===== config.mk =====
export PLATFORM = ihp-sg13g2
export DESIGN_NAME = fetch_decode_queue
export DESIGN_NICKNAME = d
export VERILOG_FILES = /design/src/rtl/fetch_decode_queue.sv
export SDC_FILE = /design/constraint.sdc
export NUM_CORES = 1
export LEC_CHECK = 0
export BUFFER_PORTS_ARGS = -buffer_cell sg13g2_buf_1
export CAP_MARGIN = 0
export CORE_ASPECT_RATIO = 0.5
export CORE_MARGIN = 17
export CORE_UTILIZATION = 30
export DETAILED_ROUTE_END_ITERATION = 12
export PLACE_DENSITY = 0.52
export SYNTH_ARGS = -nofsm -noshare
export SYNTH_HDL_FRONTEND = slang
export SYNTH_SLANG_ARGS = --single-unit

===== constraint.sdc =====
create_clock -name clk -period 2.07 [get_ports clk]
set_input_delay 0 -clock clk [delete_from_list [all_inputs] [get_ports clk]]
set_output_delay 0 -clock clk [all_outputs]
set_load 0.005 [all_outputs]

===== src/rtl/fetch_decode_queue.sv =====
// fetch_decode_queue
//   Instruction buffer between fetch and decode. Each accepted fetch is stored
//   as {instruction, PC+4} in a DEPTH-entry circular FIFO. The head entry goes
//   to decode under a valid/ready handshake, so decode back-pressure no longer
//   stalls the PC register directly.
//   A flush (taken branch/jump/jump-register) discards every buffered entry.
//   Once the end-of-program instruction (low 12 bits == 12'h300) has been
//   enqueued, no further entries are accepted until a flush or reset.
//
// Parameters
//   DEPTH  number of entries, 2..16 (any value, need not be a power of two)
//   WIDTH  width of the instruction and PC+4 fields
//
// Ports
//   clk, reset       clock; asynchronous active-high reset
//   in_valid         fetch presents an instruction
//   in_ready         queue can accept it (not full and end not seen)
//   in_instruction   fetched instruction word
//   in_pcPlus4       PC+4 of that instruction
//   flush            discard all contents; beats any enq/deq in the same cycle
//   out_valid        head entry is valid
//   out_ready        decode consumes the head entry
//   out_instruction  head instruction, 0 when empty (decode sees a NOP)
//   out_pcPlus4      head PC+4, 0 when empty
//   count            occupied entries, 0..DEPTH
//   endSeen          end-of-program instruction enqueued and not yet flushed
//
// Optional build macro QUEUE_STATS_EN adds saturating statistics outputs:
//   stallCycles   cycles with in_valid && !in_ready
//   bubbleCycles  cycles with out_ready && !out_valid
//   flushCount    flush assertions
//   These counters clear only on reset, never on flush.

module fetch_decode_queue #(
  parameter int DEPTH = 4,
  parameter int WIDTH = 32
) (
  input  logic             clk,
  input  logic             reset,
  input  logic             in_valid,
  output logic             in_ready,
  input  logic [WIDTH-1:0] in_instruction,
  input  logic [WIDTH-1:0] in_pcPlus4,
  input  logic             flush,
  output logic             out_valid,
  input  logic             out_ready,
  output logic [WIDTH-1:0] out_instruction,
  output logic [WIDTH-1:0] out_pcPlus4,
  output logic [4:0]       count,
  output logic             endSeen
`ifdef QUEUE_STATS_EN
  ,
  output logic [31:0]      stallCycles,
  output logic [31:0]      bubbleCycles,
  output logic [15:0]      flushCount
`endif
);

  localparam int             PTR_W    = (DEPTH > 1) ? $clog2(DEPTH) : 1;
  localparam logic [PTR_W-1:0] LAST_PTR = PTR_W'(DEPTH - 1);
  localparam logic [4:0]     FULL_CNT = 5'(DEPTH);
  localparam logic [11:0]    END_CODE = 12'h300;

  logic [WIDTH-1:0] instrMem [DEPTH];
  logic [WIDTH-1:0] pcMem    [DEPTH];
  logic [PTR_W-1:0] rdPtr;
  logic [PTR_W-1:0] wrPtr;
  logic             enq;
  logic             deq;

  // Pointers wrap explicitly so DEPTH need not be a power of two.
  function automatic logic [PTR_W-1:0] nextPtr(input logic [PTR_W-1:0] p);
    return (p == LAST_PTR) ? '0 : p + PTR_W'(1);
  endfunction

  // Handshake is derived from registered state only; in_ready never looks at
  // out_ready, so a full queue does not pass through on a simultaneous deq.
  always_comb begin
    in_ready  = (count != FULL_CNT) && !endSeen;
    out_valid = (count != 5'd0);
    enq       = in_valid && in_ready;
    deq       = out_valid && out_ready;
  end

  always_comb begin
    out_instruction = '0;
    out_pcPlus4     = '0;
    if (out_valid) begin
      out_instruction = instrMem[rdPtr];
      out_pcPlus4     = pcMem[rdPtr];
    end
  end

  // ---- control state (pointers, occupancy, end marker) ----
  always_ff @(posedge clk or posedge reset) begin
    if (reset) begin
      rdPtr   <= '0;
      wrPtr   <= '0;
      count   <= 5'd0;
      endSeen <= 1'b0;
    end else if (flush) begin
      // Stored words are left in place; they are simply unreachable now.
      rdPtr   <= '0;
      wrPtr   <= '0;
      count   <= 5'd0;
      endSeen <= 1'b0;
    end else begin
      if (enq) wrPtr <= nextPtr(wrPtr);
      if (deq) rdPtr <= nextPtr(rdPtr);
      case ({enq, deq})
        2'b10:   count <= count + 5'd1;
        2'b01:   count <= count - 5'd1;
        default: count <= count;
      endcase
      if (enq && (in_instruction[11:0] == END_CODE)) endSeen <= 1'b1;
    end
  end

  // ---- entry storage (data only, no reset) ----
  always_ff @(posedge clk) begin
    if (enq && !flush) begin
      instrMem[wrPtr] <= in_instruction;
      pcMem[wrPtr]    <= in_pcPlus4;
    end
  end

`ifdef QUEUE_STATS_EN
  function automatic logic [31:0] satInc32(input logic [31:0] v);
    return (v == '1) ? v : v + 32'd1;
  endfunction

  function automatic logic [15:0] satInc16(input logic [15:0] v);
    return (v == '1) ? v : v + 16'd1;
  endfunction

  // ---- statistics counters ----
  always_ff @(posedge clk or posedge reset) begin
    if (reset) begin
      stallCycles  <= 32'd0;
      bubbleCycles <= 32'd0;
      flushCount   <= 16'd0;
    end else begin
      if (in_valid && !in_ready)   stallCycles  <= satInc32(stallCycles);
      if (out_ready && !out_valid) bubbleCycles <= satInc32(bubbleCycles);
      if (flush)                   flushCount   <= satInc16(flushCount);
    end
  end
`endif

endmodule


===== ihp-sg13g2_excerpts/config.mk =====
# From ihp-sg13g2/config.mk (excerpt)
# The design's config.mk overrides what is set with ?=.
export DONT_USE_CELLS += \
sg13g2_lgcp_1 \
sg13g2_sighold \
sg13g2_slgcp_1 \
sg13g2_dfrbp_2
export CORE_MARGIN ?= 17.5
export PLACE_DENSITY ?= 0.65
export MIN_ROUTING_LAYER    ?= Metal2
export MAX_ROUTING_LAYER    ?= Metal5

===== ihp-sg13g2_excerpts/tech.lef =====
# From ihp-sg13g2/lef/sg13g2_tech.lef (excerpt)
LAYER Metal1
  TYPE ROUTING ;
  DIRECTION HORIZONTAL ;
  PITCH 0.42 ;
  WIDTH 0.16 ;
END Metal1
LAYER Metal2
  TYPE ROUTING ;
  DIRECTION VERTICAL ;
  PITCH 0.48 ;
  WIDTH 0.20 ;
END Metal2
LAYER Metal3
  TYPE ROUTING ;
  DIRECTION HORIZONTAL ;
  PITCH 0.42 ;
  WIDTH 0.20 ;
END Metal3
LAYER Metal4
  TYPE ROUTING ;
  DIRECTION VERTICAL ;
  PITCH 0.48 ;
  WIDTH 0.20 ;
END Metal4
LAYER Metal5
  TYPE ROUTING ;
  DIRECTION HORIZONTAL ;
  PITCH 0.42 ;
  WIDTH 0.20 ;
END Metal5
# From ihp-sg13g2/lef/sg13g2_stdcell.lef (excerpt)
SITE CoreSite
  CLASS CORE ;
  SIZE 0.48 BY 3.78 ;
END CoreSite

===== ihp-sg13g2_excerpts/setRC.tcl =====
# From ihp-sg13g2/setRC.tcl (excerpt)
# Resistance in kohm and capacitance in pF, per um of wire. Final timing uses extracted values instead.
set_layer_rc -layer Metal2 -resistance 2.53519E-03 -capacitance 1.69121E-04
set_layer_rc -layer Metal3 -resistance 1.54329E-03 -capacitance 1.82832E-04
set_layer_rc -layer Metal4 -resistance 6.31424E-04 -capacitance 1.66454E-04
set_layer_rc -layer Metal5 -resistance 6.84051E-04 -capacitance 8.57431E-05
set_wire_rc -signal -resistance 2.07259E-03 -capacitance 1.73072E-04
set_wire_rc -clock -resistance 2.48603E-03 -capacitance 1.44812E-04

===== ihp-sg13g2_excerpts/cells.lib =====
/* Parts of the Liberty data used for synthesis and timing (excerpt, values as in the source). It
   holds, for a selection of cell families, the type with the most instances after synthesis of the
   first run. It also covers part of the worst setup path after layout of the first run. Some of
   that path's arcs have their delay table, with only the index points near the path's slews and
   loads. The other tables are samples, cut to their first index points. Everything else is left
   out. */
/* ihp-sg13g2/lib/sg13g2_stdcell_typ_1p20V_25C.lib */
library (sg13g2_stdcell_typ_1p20V_25C) {
  delay_model : table_lookup;
  capacitive_load_unit (1,pf);
  leakage_power_unit : "1pW";
  time_unit : "1ns";
  voltage_unit : "1V";
  nom_temperature : 25;
  nom_voltage : 1.2;
  operating_conditions (sg13g2_stdcell_typ_1p20V_25C) {
    process : 1;
    temperature : 25;
    voltage : 1.2;
  }
  lu_table_template (TIMING_DELAY_7x7ds1) {
    variable_1 : input_net_transition;
    variable_2 : total_output_net_capacitance;
  }
  power_lut_template (passive_POWER_7x1ds1) {
    variable_1 : input_transition_time;
  }
  cell (sg13g2_and2_1) {
    area : 9.072;
    cell_leakage_power : 137.61;
    pin (X) {
      direction : "output";
      function : "(A*B)";
      timing () {
        related_pin : "A";
        timing_sense : positive_unate;
        timing_type : combinational;
        cell_fall (TIMING_DELAY_7x7ds1) {
          index_1 ("0.0186, 0.0966, 0.174, 0.3294");
          index_2 ("0.001, 0.0234");
          values ( \
            "0.0563805, 0.112298", \
            "0.0899375, 0.147249", \
            "0.110853, 0.169767", \
            "0.140165, 0.202738" \
          );
        }
      }
    }
    pin (A) {
      direction : "input";
      capacitance : 0.00254256;
    }
    pin (B) {
      direction : "input";
      capacitance : 0.00253612;
    }
  }
  cell (sg13g2_buf_1) {
    area : 7.2576;
    pin (X) {
      direction : "output";
      function : "A";
      timing () {
        related_pin : "A";
        timing_sense : positive_unate;
        timing_type : combinational;
        cell_fall (TIMING_DELAY_7x7ds1) {
          index_1 ("0.0186, 0.0966, 0.174, 0.3294, 0.6408");
          index_2 ("0.001, 0.0234, 0.039, 0.0648");
          values ( \
            "0.0526983, 0.107891, 0.142774, 0.200168", \
            "0.0854813, 0.142136, 0.177085, 0.234525", \
            "0.105421, 0.163464, 0.198522, 0.256115", \
            "0.132725, 0.194589, 0.229552, 0.287209", \
            "0.16867, 0.237272, 0.27227, 0.32979" \
          );
        }
      }
    }
    pin (A) {
      direction : "input";
      capacitance : 0.00226339;
    }
  }
  cell (sg13g2_buf_8) {
    area : 23.5872;
    cell_leakage_power : 692.69;
    pin (X) {
      direction : "output";
      function : "A";
    }
    pin (A) {
      direction : "input";
      capacitance : 0.00856578;
    }
  }
  cell (sg13g2_dfrbpq_1) {
    area : 48.9888;
    cell_leakage_power : 510.516;
    pin (Q) {
      direction : "output";
      function : "IQ";
      timing () {
        related_pin : "CLK";
        timing_sense : non_unate;
        timing_type : rising_edge;
        cell_fall (TIMING_DELAY_7x7ds1) {
          index_1 ("0.0186, 0.0966");
          index_2 ("0.0234, 0.039, 0.0648");
          values ( \
            "0.209118, 0.243731, 0.300859", \
            "0.246853, 0.281603, 0.338701" \
          );
        }
      }
    }
    pin (CLK) {
      direction : "input";
      capacitance : 0.00276968;
      internal_power () {
        rise_power (passive_POWER_7x1ds1) {
          index_1 ("0.0186, 0.0966, 0.174");
          values ( \
            "0.0110468, 0.0106605, 0.0106869" \
          );
        }
      }
    }
    pin (D) {
      direction : "input";
      capacitance : 0.00141962;
    }
    pin (RESET_B) {
      direction : "input";
      capacitance : 0.00508666;
    }
    ff (IQ,IQN) {
      clear : "RESET_B'";
      clocked_on : "CLK";
      next_state : "D";
    }
  }
  cell (sg13g2_mux2_1) {
    area : 18.144;
    cell_leakage_power : 246.339;
    pin (X) {
      direction : "output";
      function : "(!S*A0)+(S*A1)";
    }
    pin (A0) {
      direction : "input";
      capacitance : 0.00278055;
    }
    pin (A1) {
      direction : "input";
      capacitance : 0.00288461;
    }
    pin (S) {
      direction : "input";
      capacitance : 0.00505031;
    }
  }
  cell (sg13g2_nand2_1) {
    area : 7.2576;
    pin (Y) {
      direction : "output";
      function : "!(A*B)";
      timing () {
        related_pin : "B";
        timing_sense : negative_unate;
        timing_type : combinational;
        cell_fall (TIMING_DELAY_7x7ds1) {
          index_1 ("0.0966, 0.174, 0.3294, 0.6408");
          index_2 ("0.039, 0.0648, 0.108");
          values ( \
            "0.229528, 0.335047, 0.5114", \
            "0.264002, 0.370969, 0.547623", \
            "0.323694, 0.43819, 0.618674", \
            "0.421046, 0.55329, 0.750662" \
          );
        }
      }
    }
    pin (A) {
      direction : "input";
      capacitance : 0.00288593;
    }
    pin (B) {
      direction : "input";
      capacitance : 0.00297812;
    }
  }
  cell (sg13g2_nor4_2) {
    area : 21.7728;
    pin (Y) {
      direction : "output";
      function : "!(A+B+C+D)";
      timing () {
        related_pin : "A";
        timing_sense : negative_unate;
        timing_type : combinational;
        cell_rise (TIMING_DELAY_7x7ds1) {
          index_1 ("0.0966, 0.174");
          index_2 ("0.001, 0.0468");
          values ( \
            "0.13666, 0.41212", \
            "0.153314, 0.431654" \
          );
        }
      }
    }
    pin (A) {
      direction : "input";
      capacitance : 0.00575888;
    }
    pin (B) {
      direction : "input";
      capacitance : 0.00571716;
    }
    pin (C) {
      direction : "input";
      capacitance : 0.00567206;
    }
    pin (D) {
      direction : "input";
      capacitance : 0.00553397;
    }
  }
}

; ---- Word-level counts from Yosys, hierarchy flattened
; Memory sizes are Yosys's and may differ from the RTL's.
; Index checks and enable logic that the tools add are counted.
[word_totals]
register_bits = 10
ramBits = 256
word_cells = 42
memories = 2
[op_classes]
add_sub_neg = 4
eq_ne = 6
n_mux = 14
reduce_logical = 12
[mem_list]
columns = name, depth, word_bits, rd, rd_clocked_by_memory_dff, write_ports, line_no
row1 = instrMem, 4, 32, 1, 0, 1, 64  ; logic [WIDTH-1:0] instrMem [DEPTH];
row2 = pcMem, 4, 32, 1, 0, 1, 65  ; logic [WIDTH-1:0] pcMem [DEPTH];
[op_table]
columns = cell, n
row1 = 2-to-1 mux 32 bit, 2
row2 = "== test 12 x 10 -> 1 bit, second input constant", 1
row3 = 2-to-1 mux 2 bit, 6
row4 = case mux 5 bit (2 select lines), 1
row5 = "== test 2 bit, second input constant", 3
row6 = nonzero test 2 bit, 3
row7 = "adder 5 x 1 -> 5 bit, second input constant", 1
row8 = logical AND 1 bit, 5
row9 = 2-to-1 mux 5 bit, 1
row10 = "!= test 5 x 3 -> 1 bit, second input constant", 1
row11 = nonzero test 5 bit, 1
row12 = "subtractor 5 x 1 -> 5 bit, second input constant", 1
row13 = "adder 2 x 1 -> 2 bit, second input constant", 2
row14 = 2-to-1 mux 1 bit, 4
row15 = nonzero test 3 bit, 1
row16 = "== test 2 x 1 -> 1 bit, second input constant", 1
row17 = logical NOT 1 bit, 2

; ---- Longest topological paths before layout
; Gate-level depths: netlist of the first run.
[logic_depth]
word_depth = 6
depth_mapped = 8
ltp_nobuf = 4

; ---- Worst setup path before layout of the first run
; OpenSTA, ideal clock, no wires.
[synth_timing]
kind = reg2reg
from = register count[4]
to = memory instrMem[1][0]
t_arrival_ns = 1.037
required_time_ns = 1.953
setup_slack_ns = 0.916
path_stages_with_launch = 8
path_buffers = 3
period_less_slack_ns = 1.154
path_cell_list = dfrbpq_1 nor4_2 a21oi_2 and2_1 buf_4 buf_16 buf_8 mux2_1
[synth_between]
elab_chain_len = 6
[synth_lines]
columns = element, line_no
row1 = from (decl), 49  ; output logic [4:0] count,
row2 = from (signal assigned), 111  ; 2'b10: count <= count + 5'd1;
row3 = from (signal assigned), 112  ; 2'b01: count <= count - 5'd1;
row4 = from (signal assigned), 113  ; default: count <= count;
row5 = != test 5 x 3 -> 1 bit, 79  ; in_ready = (count != FULL_CNT) && !endSeen;
row6 = logical AND 1 bit, 79
row7 = logical AND 1 bit, 81  ; enq = in_valid && in_ready;
row8 = logical AND 1 bit, 121  ; if (enq && !flush) begin
row9 = 2-to-1 mux 1 bit, 121
row10 = 2-to-1 mux 1 bit (implied by the code), 122  ; instrMem[wrPtr] <= in_instruction;
row11 = to (decl), 64
; No other way between the ends.

; ---- Worst setup path after layout of the first run
[layout_timing]
from = register count[4]
to = output port out_instruction[14]
[layout_between]
elab_chain_len = 2
[layout_lines]
columns = element, line_no
row1 = nonzero test 5 bit, 80  ; out_valid = (count != 5'd0);
row2 = 2-to-1 mux 32 bit, 88  ; if (out_valid) begin
row3 = to (decl), 47  ; output logic [WIDTH-1:0] out_instruction,
; No other way between the ends.

; ---- Use of the excerpt's cells after synthesis of the first run
[synth_cells_by_type]
columns = lib_cell, n, total_area_um2
row1 = dfrbpq_1, 266, 13031.0
row2 = mux2_1, 258, 4681.2
row3 = and2_1, 65, 589.7
row4 = buf_8, 26, 613.3
row5 = buf_1, 23, 166.9
row6 = nand2_1, 10, 72.6
row7 = nor4_2, 1, 21.8
row8 = types not in the excerpt (23), 141, 3216.9
row9 = total, 790, 22393.3

; ---- Cell delays on the worst setup path of the routed design of the first run
; With extracted wires. A load is pins plus wire; the timer also models wire resistance, so a delay can differ from the table's value at that load.
[layout_path_start]
kind = reg2out
launch_clock_arrival_ns = 0.2686
[layout_path_arcs]
columns = lib_cell, pins, edges, input_wire_delay_ns, in_slew_ns, fanout, output_load_pF, arc_delay_ns, out_arrival_ns
row1 = dfrbpq_1, CLK->Q, rise->fall, 0.0000, 0.0253, 6, 0.0319, 0.2308, 0.4993
row2 = nor4_2, A->Y, fall->rise, 0.0008, 0.1032, 4, 0.0227, 0.2685, 0.7686
row3 = nand2_1, B->Y, rise->fall, 0.0002, 0.2424, 6, 0.0432, 0.3078, 1.0765
row4 = buf_1, A->X, fall->fall, 0.0003, 0.2650, 8, 0.0390, 0.2159, 1.2927
row5 = buf_1, A->X, fall->fall, 0.0015, 0.1275, 8, 0.0427, 0.1927, 1.4868
row6 = and2_1, A->X, fall->fall, 0.0021, 0.1376, 1, 0.0055, 0.1128, 1.6017
row7 = buf_1, A->X, fall->fall, 0.0001, 0.0307, 1, 0.0097, 0.0792, 1.6810
[layout_capture]
t_arrival_ns = 1.6812
required_time_ns = 2.0700
setup_slack_ns = 0.3888

==> flow_summary_export.csv, run 1 <==
group,metric,value,unit
clock_network,cts_max_path_buffers,3,
die,die_area,95500,µm²
yosys,ys_ff_latch,266,
placement,place_inst,1208,
clock_network,post-cts-setup-buffer-count,0,
critical_path,endpoint_kind,"output pin",
die,boundaryPins,141,
timing,slew_headroom,80.5,%
route,postRouteAntennaNets,0,
timing,fmax,595,MHz
clock_network,clkLatencyLatePin,0.27,ns
global_routing,grt_pass1_vias,8380,
pwr,fin_total_pwr,16700,µW
timing,rsz0062_at_grt,"false",
timing,period_needed,1.68,ns
placement,hpwlAfterDp,30800,µm
finish,layout_commonest_cell,"dfrbpq_1",
global_routing,grt-ovfl-total,0,
route,topRoutingLayerUsed,"Metal4",
timing,hold_viol_final,0,
critical_path,cp_num_buf_inv,3,
finish,diodes,0,
global_routing,grt_pass1_wl,63000,µm
timing,fin_skew,0.00592,ns
critical_path,crit_chain,"nor4_2, nand2_1, buf_1, buf_1, and2_1, buf_1",
run_status,status,"complete, no violations",
pwr,vdd_ir_drop_max,0.00563,V
clock_network,cts_hold_buf,65,
die,initial_utilization,30.7,%
hold_path,min_path_type,"input pin to flop",
finish,finalNonFillerCells,1323,
route,wirelength,40900,µm
global_routing,grt_max_degree,9,
route,drt_iter0_drc,243,
die,die-width,420,µm
die,tapCellCount,0,
timing,setup_violations,0,
finish,fillers,4321,
yosys,ys_seq_area_share,58.2,%
critical_path,critPathMaxStageDelay,0.31,ns
timing,worst_pin_slew,0.488,ns
critical_path,arrival,1.68,ns
route,wl_metal4,174,µm
route,drc,0,
clock_network,cts_tree,"done",
critical_path,startpoint_type,"flop",
yosys,synth_area,22400,µm²
critical_path,required,2.07,ns
yosys,yosys_warnings,1,
placement,place_congestion,0.451,
pwr,p_leak,3.00,µW
die,fp.coreArea,72900,µm²
timing,drv_fanout,0,
clock_network,cts.sinks,266,
yosys,syn_avg_cell_area,28.3,µm²
finish,synthToLayoutAreaGrowth,26.5,%
clock_network,htreeDepth,3,
die,rows,50,
global_routing,gr-usage-all-layers,5.64,%
route,metal2_length,23200,µm
timing,maxSlewViolCount,0,
timing,fin_crit_sh,81.2,%
finish,drive_gt1_share,5.67,%
finish,design_area,28300,µm²
clock_network,cts_buffers,43,
critical_path,crit_type,"flop to output pin",
critical_path,cpMaxStageDelayCell,"nand2_1",
global_routing,antenna_found_initial,0,
finish,nets,1387,
timing,tns,0,ns
placement,portBuffers,140,
yosys,synth_ff_type,"dfrbpq_1",
route,wl_metal3,17500,µm
finish,final_cell_mix,"266 x dfrbpq_1, 258 x mux2_1, 256 x tiehi",
run,cap_violations,0,
pwr,power.density,588,nW/µm²
clock_network,cts_resized,0,
route,vias,7227,
yosys,ys_types,30,
clock_network,clkTransAtPathRegs,0.03,ns
critical_path,crit_family,"simple AND/OR/NAND/NOR gates",
yosys,syn_inst,790,
route,post_drt_via_cell_ratio,5.46,
route,wire_per_inst,30.9,µm
critical_path,ff2ff_setup_slack,0.46,ns
clock_network,cts_root_buf,"buf_16",
timing,worst_hold_slack,0.0454,ns
critical_path,path_common_cell,"buf_1",
placement,placed_area,25000,µm²
critical_path,cp_max_fo,8,
die,fp.dieH,227,µm
route,drt_first_pass_iters,4,
state kept, by name (all words and copies together), names as in the netlist:
name      flops
count         5
wrPtr         2
endSeen       1
rdPtr         2
instrMem    128
pcMem       128
area by class of cell:
| cell class | count | area (µm²) | area share [%] |
|---|---|---|---|
| Sequential cell | 266 | 13000 | 46.0 |
| Multi-Input combinational cell | 457 | 8390 | 29.6 |
| Timing Repair Buffer | 287 | 2740 | 9.67 |
| Clock buffer | 50 | 2270 | 8.01 |
| Tie cell | 256 | 1860 | 6.56 |
| Inverter | 7 | 38.1 | 0.135 |
cell families (layout without fill, tap and decap cells):
| logic type | after synthesis | count (layout) | synth area share, % |
|---|---|---|---|
| compound gates | 16 | 16 | 0.721 |
| xor+xnor | 3 | 3 | 0.194 |
| buf+inv | 66 | 344 | 4.29 |
| flops | 266 | 266 | 58.2 |
| mux | 322 | 322 | 31.8 |
| other cells | 1 | 256 | 0.0324 |
| simple gates | 116 | 116 | 4.77 |
per-layer routing:
| layer | vias up | track usage [%] |
|---|---|---|
| Metal5 | - | 0 |
| Metal4 | 0 | 0 |
| Metal3 | 22 | 9.06 |
| Metal2 | 3225 | 14.0 |
| Metal1 | 3980 | - |
final timing paths:
path,start,to,depth (start not counted)
min in group asynchronous,reset,count[4]$_DFFE_PP0P_,2
max in group asynchronous,reset,wrPtr[1]$_DFFE_PP0P_,3
min reg2reg,instrMem[1][28]$_DFFE_PP_,instrMem[1][28]$_DFFE_PP_,1
min,in_instruction[0],instrMem[3][0]$_DFFE_PP_,2
max,count[4]$_DFFE_PP0P_,out_instruction[14],6
max reg2reg,count[4]$_DFFE_PP0P_,instrMem[2][22]$_DFFE_PP_,6
cells in the mapped netlist (2+ instances only):
| cell | number | share of area [%] |
|---|---|---|
| dfrbpq_1 | 266 | 58 |
| mux2_1 | 258 | 21 |
| and2_1 | 65 | 2.6 |
| mux4_1 | 64 | 11 |
| buf_8 | 26 | 2.7 |
| buf_1 | 23 | 0.75 |
| nand2_1 | 10 | 0.32 |
| a21oi_1 | 7 | 0.28 |
| inv_1 | 7 | 0.17 |
| nor2_1 | 7 | 0.23 |
| buf_2 | 6 | 0.24 |
| nor3_1 | 6 | 0.24 |
| o21ai_1 | 6 | 0.24 |
| nand2b_1 | 5 | 0.20 |
| nand4_1 | 5 | 0.24 |
| nor2b_1 | 4 | 0.16 |
| nor4_1 | 4 | 0.19 |
| buf_4 | 3 | 0.19 |
| nand3_1 | 3 | 0.12 |
| xnor2_1 | 3 | 0.19 |
| a21oi_2 | 2 | 0.13 |
| or2_1 | 2 | 0.081 |
per-stage QoR:
stage | util, % | setup WS [ns]
3_3_place_gp | 34.3 | 0.484
4_1_cts | 38.8 | 0.296
2_1_floorplan | - | 0.916
3_5_place_dp | 34.3 | 0.400
6_report | 38.8 | 0.389
5_1_grt | 38.8 | 0.142
worst reg2reg max path: stages (launching register included):
cell and delay [ns]:
dfrbpq_1 0.23, nor4_2 0.27, a21oi_2 0.15, nand4_1 0.11, buf_1 0.22, buf_1 0.29, mux2_1 0.22
power breakdown:
group          internal [µW]  switching, µW
Clock                   3510           1630
Sequential              8970            511
Combinational           1370            669
Total                  13800           2810
(Power assumes the default switching activity.)
==> inputs of run 2 (changes only) <==
--- a/config.mk
+++ b/config.mk
@@ -11,7 +11,7 @@
 export CORE_MARGIN = 17
 export CORE_UTILIZATION = 30
 export DETAILED_ROUTE_END_ITERATION = 12
-export PLACE_DENSITY = 0.52
+export PLACE_DENSITY = 0.54
 export SYNTH_ARGS = -nofsm -noshare
 export SYNTH_HDL_FRONTEND = slang
 export SYNTH_SLANG_ARGS = --single-unit
==> constraint.sdc (replaced) <==
create_clock -name clk -period 1.3 [get_ports clk]
set_input_delay 0 -clock clk [delete_from_list [all_inputs] [get_ports clk]]
set_output_delay 0 -clock clk [all_outputs]
set_load 0.005 [all_outputs]
==> run 2 against run 1 <==
Compared with the run above: die area stayed put; critical path type is now flop to flop; count of clock-buffer cells in the layout unchanged; largest cell class unchanged; combinational power increased by 69%; largest power group unchanged; clock power rose by 60%.
==> flow_summary_export.csv, run 2 (synthesis results as in run 1) <==
group,metric,value,unit
run_status,status,"complete, no violations",
timing,setup_violations,0,
critical_path,required,1.45,ns
timing,fin_skew,0.00516,ns
die,die_area,95500,µm²
timing,worst_pin_slew,0.340,ns
finish,nets,1414,
global_routing,grt_pass1_wl,64100,µm
global_routing,gr-usage-all-layers,5.79,%
timing,rsz0062_at_grt,"true",
die,fp.dieH,227,µm
critical_path,path_common_cell,"buf_4",
die,fp.coreArea,72900,µm²
pwr,p_leak,2.96,µW
finish,layout_commonest_cell,"dfrbpq_1",
clock_network,cts_root_buf,"buf_16",
finish,synthToLayoutAreaGrowth,30.6,%
finish,final_util,40.1,%
finish,final_cell_mix,"264 x dfrbpq_1, 258 x mux2_1, 256 x tiehi",
global_routing,antenna_found_initial,0,
placement,place_congestion,0.448,
clock_network,htreeDepth,3,
route,drc,0,
die,rows,50,
clock_network,cts_tree,"done",
critical_path,crit_cells,8,
critical_path,crit_type,"flop to flop",
clock_network,clkLatencyLatePin,0.27,ns
timing,fmax,805,MHz
finish,reg_top3,"instrMem (128), pcMem (128), count (5)",
global_routing,grt_pass1_vias,8463,
die,initial_utilization,30.7,%
pwr,power.density,915,nW/µm²
pwr,fin_total_pwr,26700,µW
timing,drv_fanout,0,
hold_path,min_path_type,"input pin to flop",
placement,portBuffers,140,
timing,slew_headroom,86.5,%
critical_path,cp_max_fo,8,
finish,fillers,4292,
timing,fin_crit_sh,95.6,%
critical_path,critPathMaxStageDelay,0.18,ns
clock_network,clkTransAtPathRegs,0.02,ns
die,boundaryPins,141,
placement,hpwlAfterDp,31300,µm
clock_network,cts_buffers,43,
route,drt_iter0_drc,279,
route,post_drt_via_cell_ratio,5.48,
critical_path,crit_family,"buffers and inverters",
critical_path,cpMaxStageDelayCell,"dfrbpq_2",
finish,finalNonFillerCells,1350,
route,drt_first_pass_iters,4,
global_routing,grt_max_degree,9,
route,wire_per_inst,31.2,µm
hold_path,holdPathStages,3,
finish,diodes,0,
route,vias,7399,
clock_network,cts_max_path_buffers,3,
critical_path,arrival,1.39,ns
run,cap_violations,0,
die,die-width,420,µm
critical_path,crit_chain,"nor4_2, buf_2, buf_1, a21oi_2, and2_1, buf_4, buf_4, mux2_1",
timing,maxSlewViolCount,0,
critical_path,ff2ff_setup_slack,0.06,ns
pwr,vdd_ir_drop_max,0.0105,V
critical_path,rr_worst_depth,8,
finish,drive_gt1_share,10.1,%
critical_path,startpoint_type,"flop",
global_routing,grt-ovfl-total,0,
timing,period_needed,1.24,ns
critical_path,endpoint_kind,"flop",
route,postRouteAntennaNets,0,
placement,place_inst,1225,
route,wirelength,42100,µm
timing,hold_viol_final,0,
clock_network,cts.sinks,266,
critical_path,cp_num_buf_inv,4,
die,tapCellCount,0,
## run 2: cell types whose count changed in the layout (fill, tap and decap cells not counted), sizes merged
cell	change
buf	+27
## run 2: metal layers
metal / vias up / GRT usage, % / wire length [µm]
Metal5: - / 0 / 0
Metal1: 4027 / - / -
Metal4: 0 / 0 / 211
Metal3: 33 / 9.09 / 17600
Metal2: 3339 / 14.7 / 24300
## run 2: per-stage QoR
stage          setup WS [ns]  instance area, µm²  hold WS [ns]  TNS [ns]
5_1_grt              -0.0148               29200        0.0437   -0.0726
2_1_floorplan          0.146               24200         0.129         0
6_report              0.0574               29200        0.0364         0
4_1_cts             -0.00512               29000        0.0129  -0.00512
3_3_place_gp          0.0393               25500         0.230         0
3_5_place_dp          0.0453               25500         0.237         0
## run 2: worst paths after layout
path	from	end
worst max-delay path	count[1]$_DFFE_PP0P_	pcMem[1][21]$_DFFE_PP_
worst min-delay path	flush	endSeen$_DFFE_PP0P_
worst max register to register	count[1]$_DFFE_PP0P_	pcMem[1][21]$_DFFE_PP_
worst min register to register	instrMem[0][19]$_DFFE_PP_	instrMem[0][19]$_DFFE_PP_
max in group asynchronous	reset	rdPtr[0]$_DFFE_PP0P_
min in group asynchronous	reset	endSeen$_DFFE_PP0P_
## run 2: what timing repair did
action,4_1_cts,5_1_grt
hold buffers,65,0
setup buffers,2,8
hold endpoints to repair,258,0
setup endpoints to repair,63,171
pin swaps,2,1
gates resized for setup,16,42
## run 2: area by class of cell
cell class / count / area [µm²] / share of cell area (%)
Clock buffer: 50 / 2270 / 7.76
Multi-Input combinational cell: 457 / 8400 / 28.7
Tie cell: 256 / 1860 / 6.35
Sequential cell: 266 / 13000 / 44.6
Timing Repair Buffer: 314 / 3640 / 12.5
Inverter: 7 / 38.1 / 0.130
## run 2: worst min-delay path, stage by stage
cell and delay, ns:
buf_1 0.06, buf_1 0.15, a21oi_1 0.06
## run 2: power breakdown
part	switching [µW]	internal (µW)	total (µW)
logic	1120	2330	3450
registers	789	14300	15100
clock network	2640	5590	8230
total	4550	22200	26700
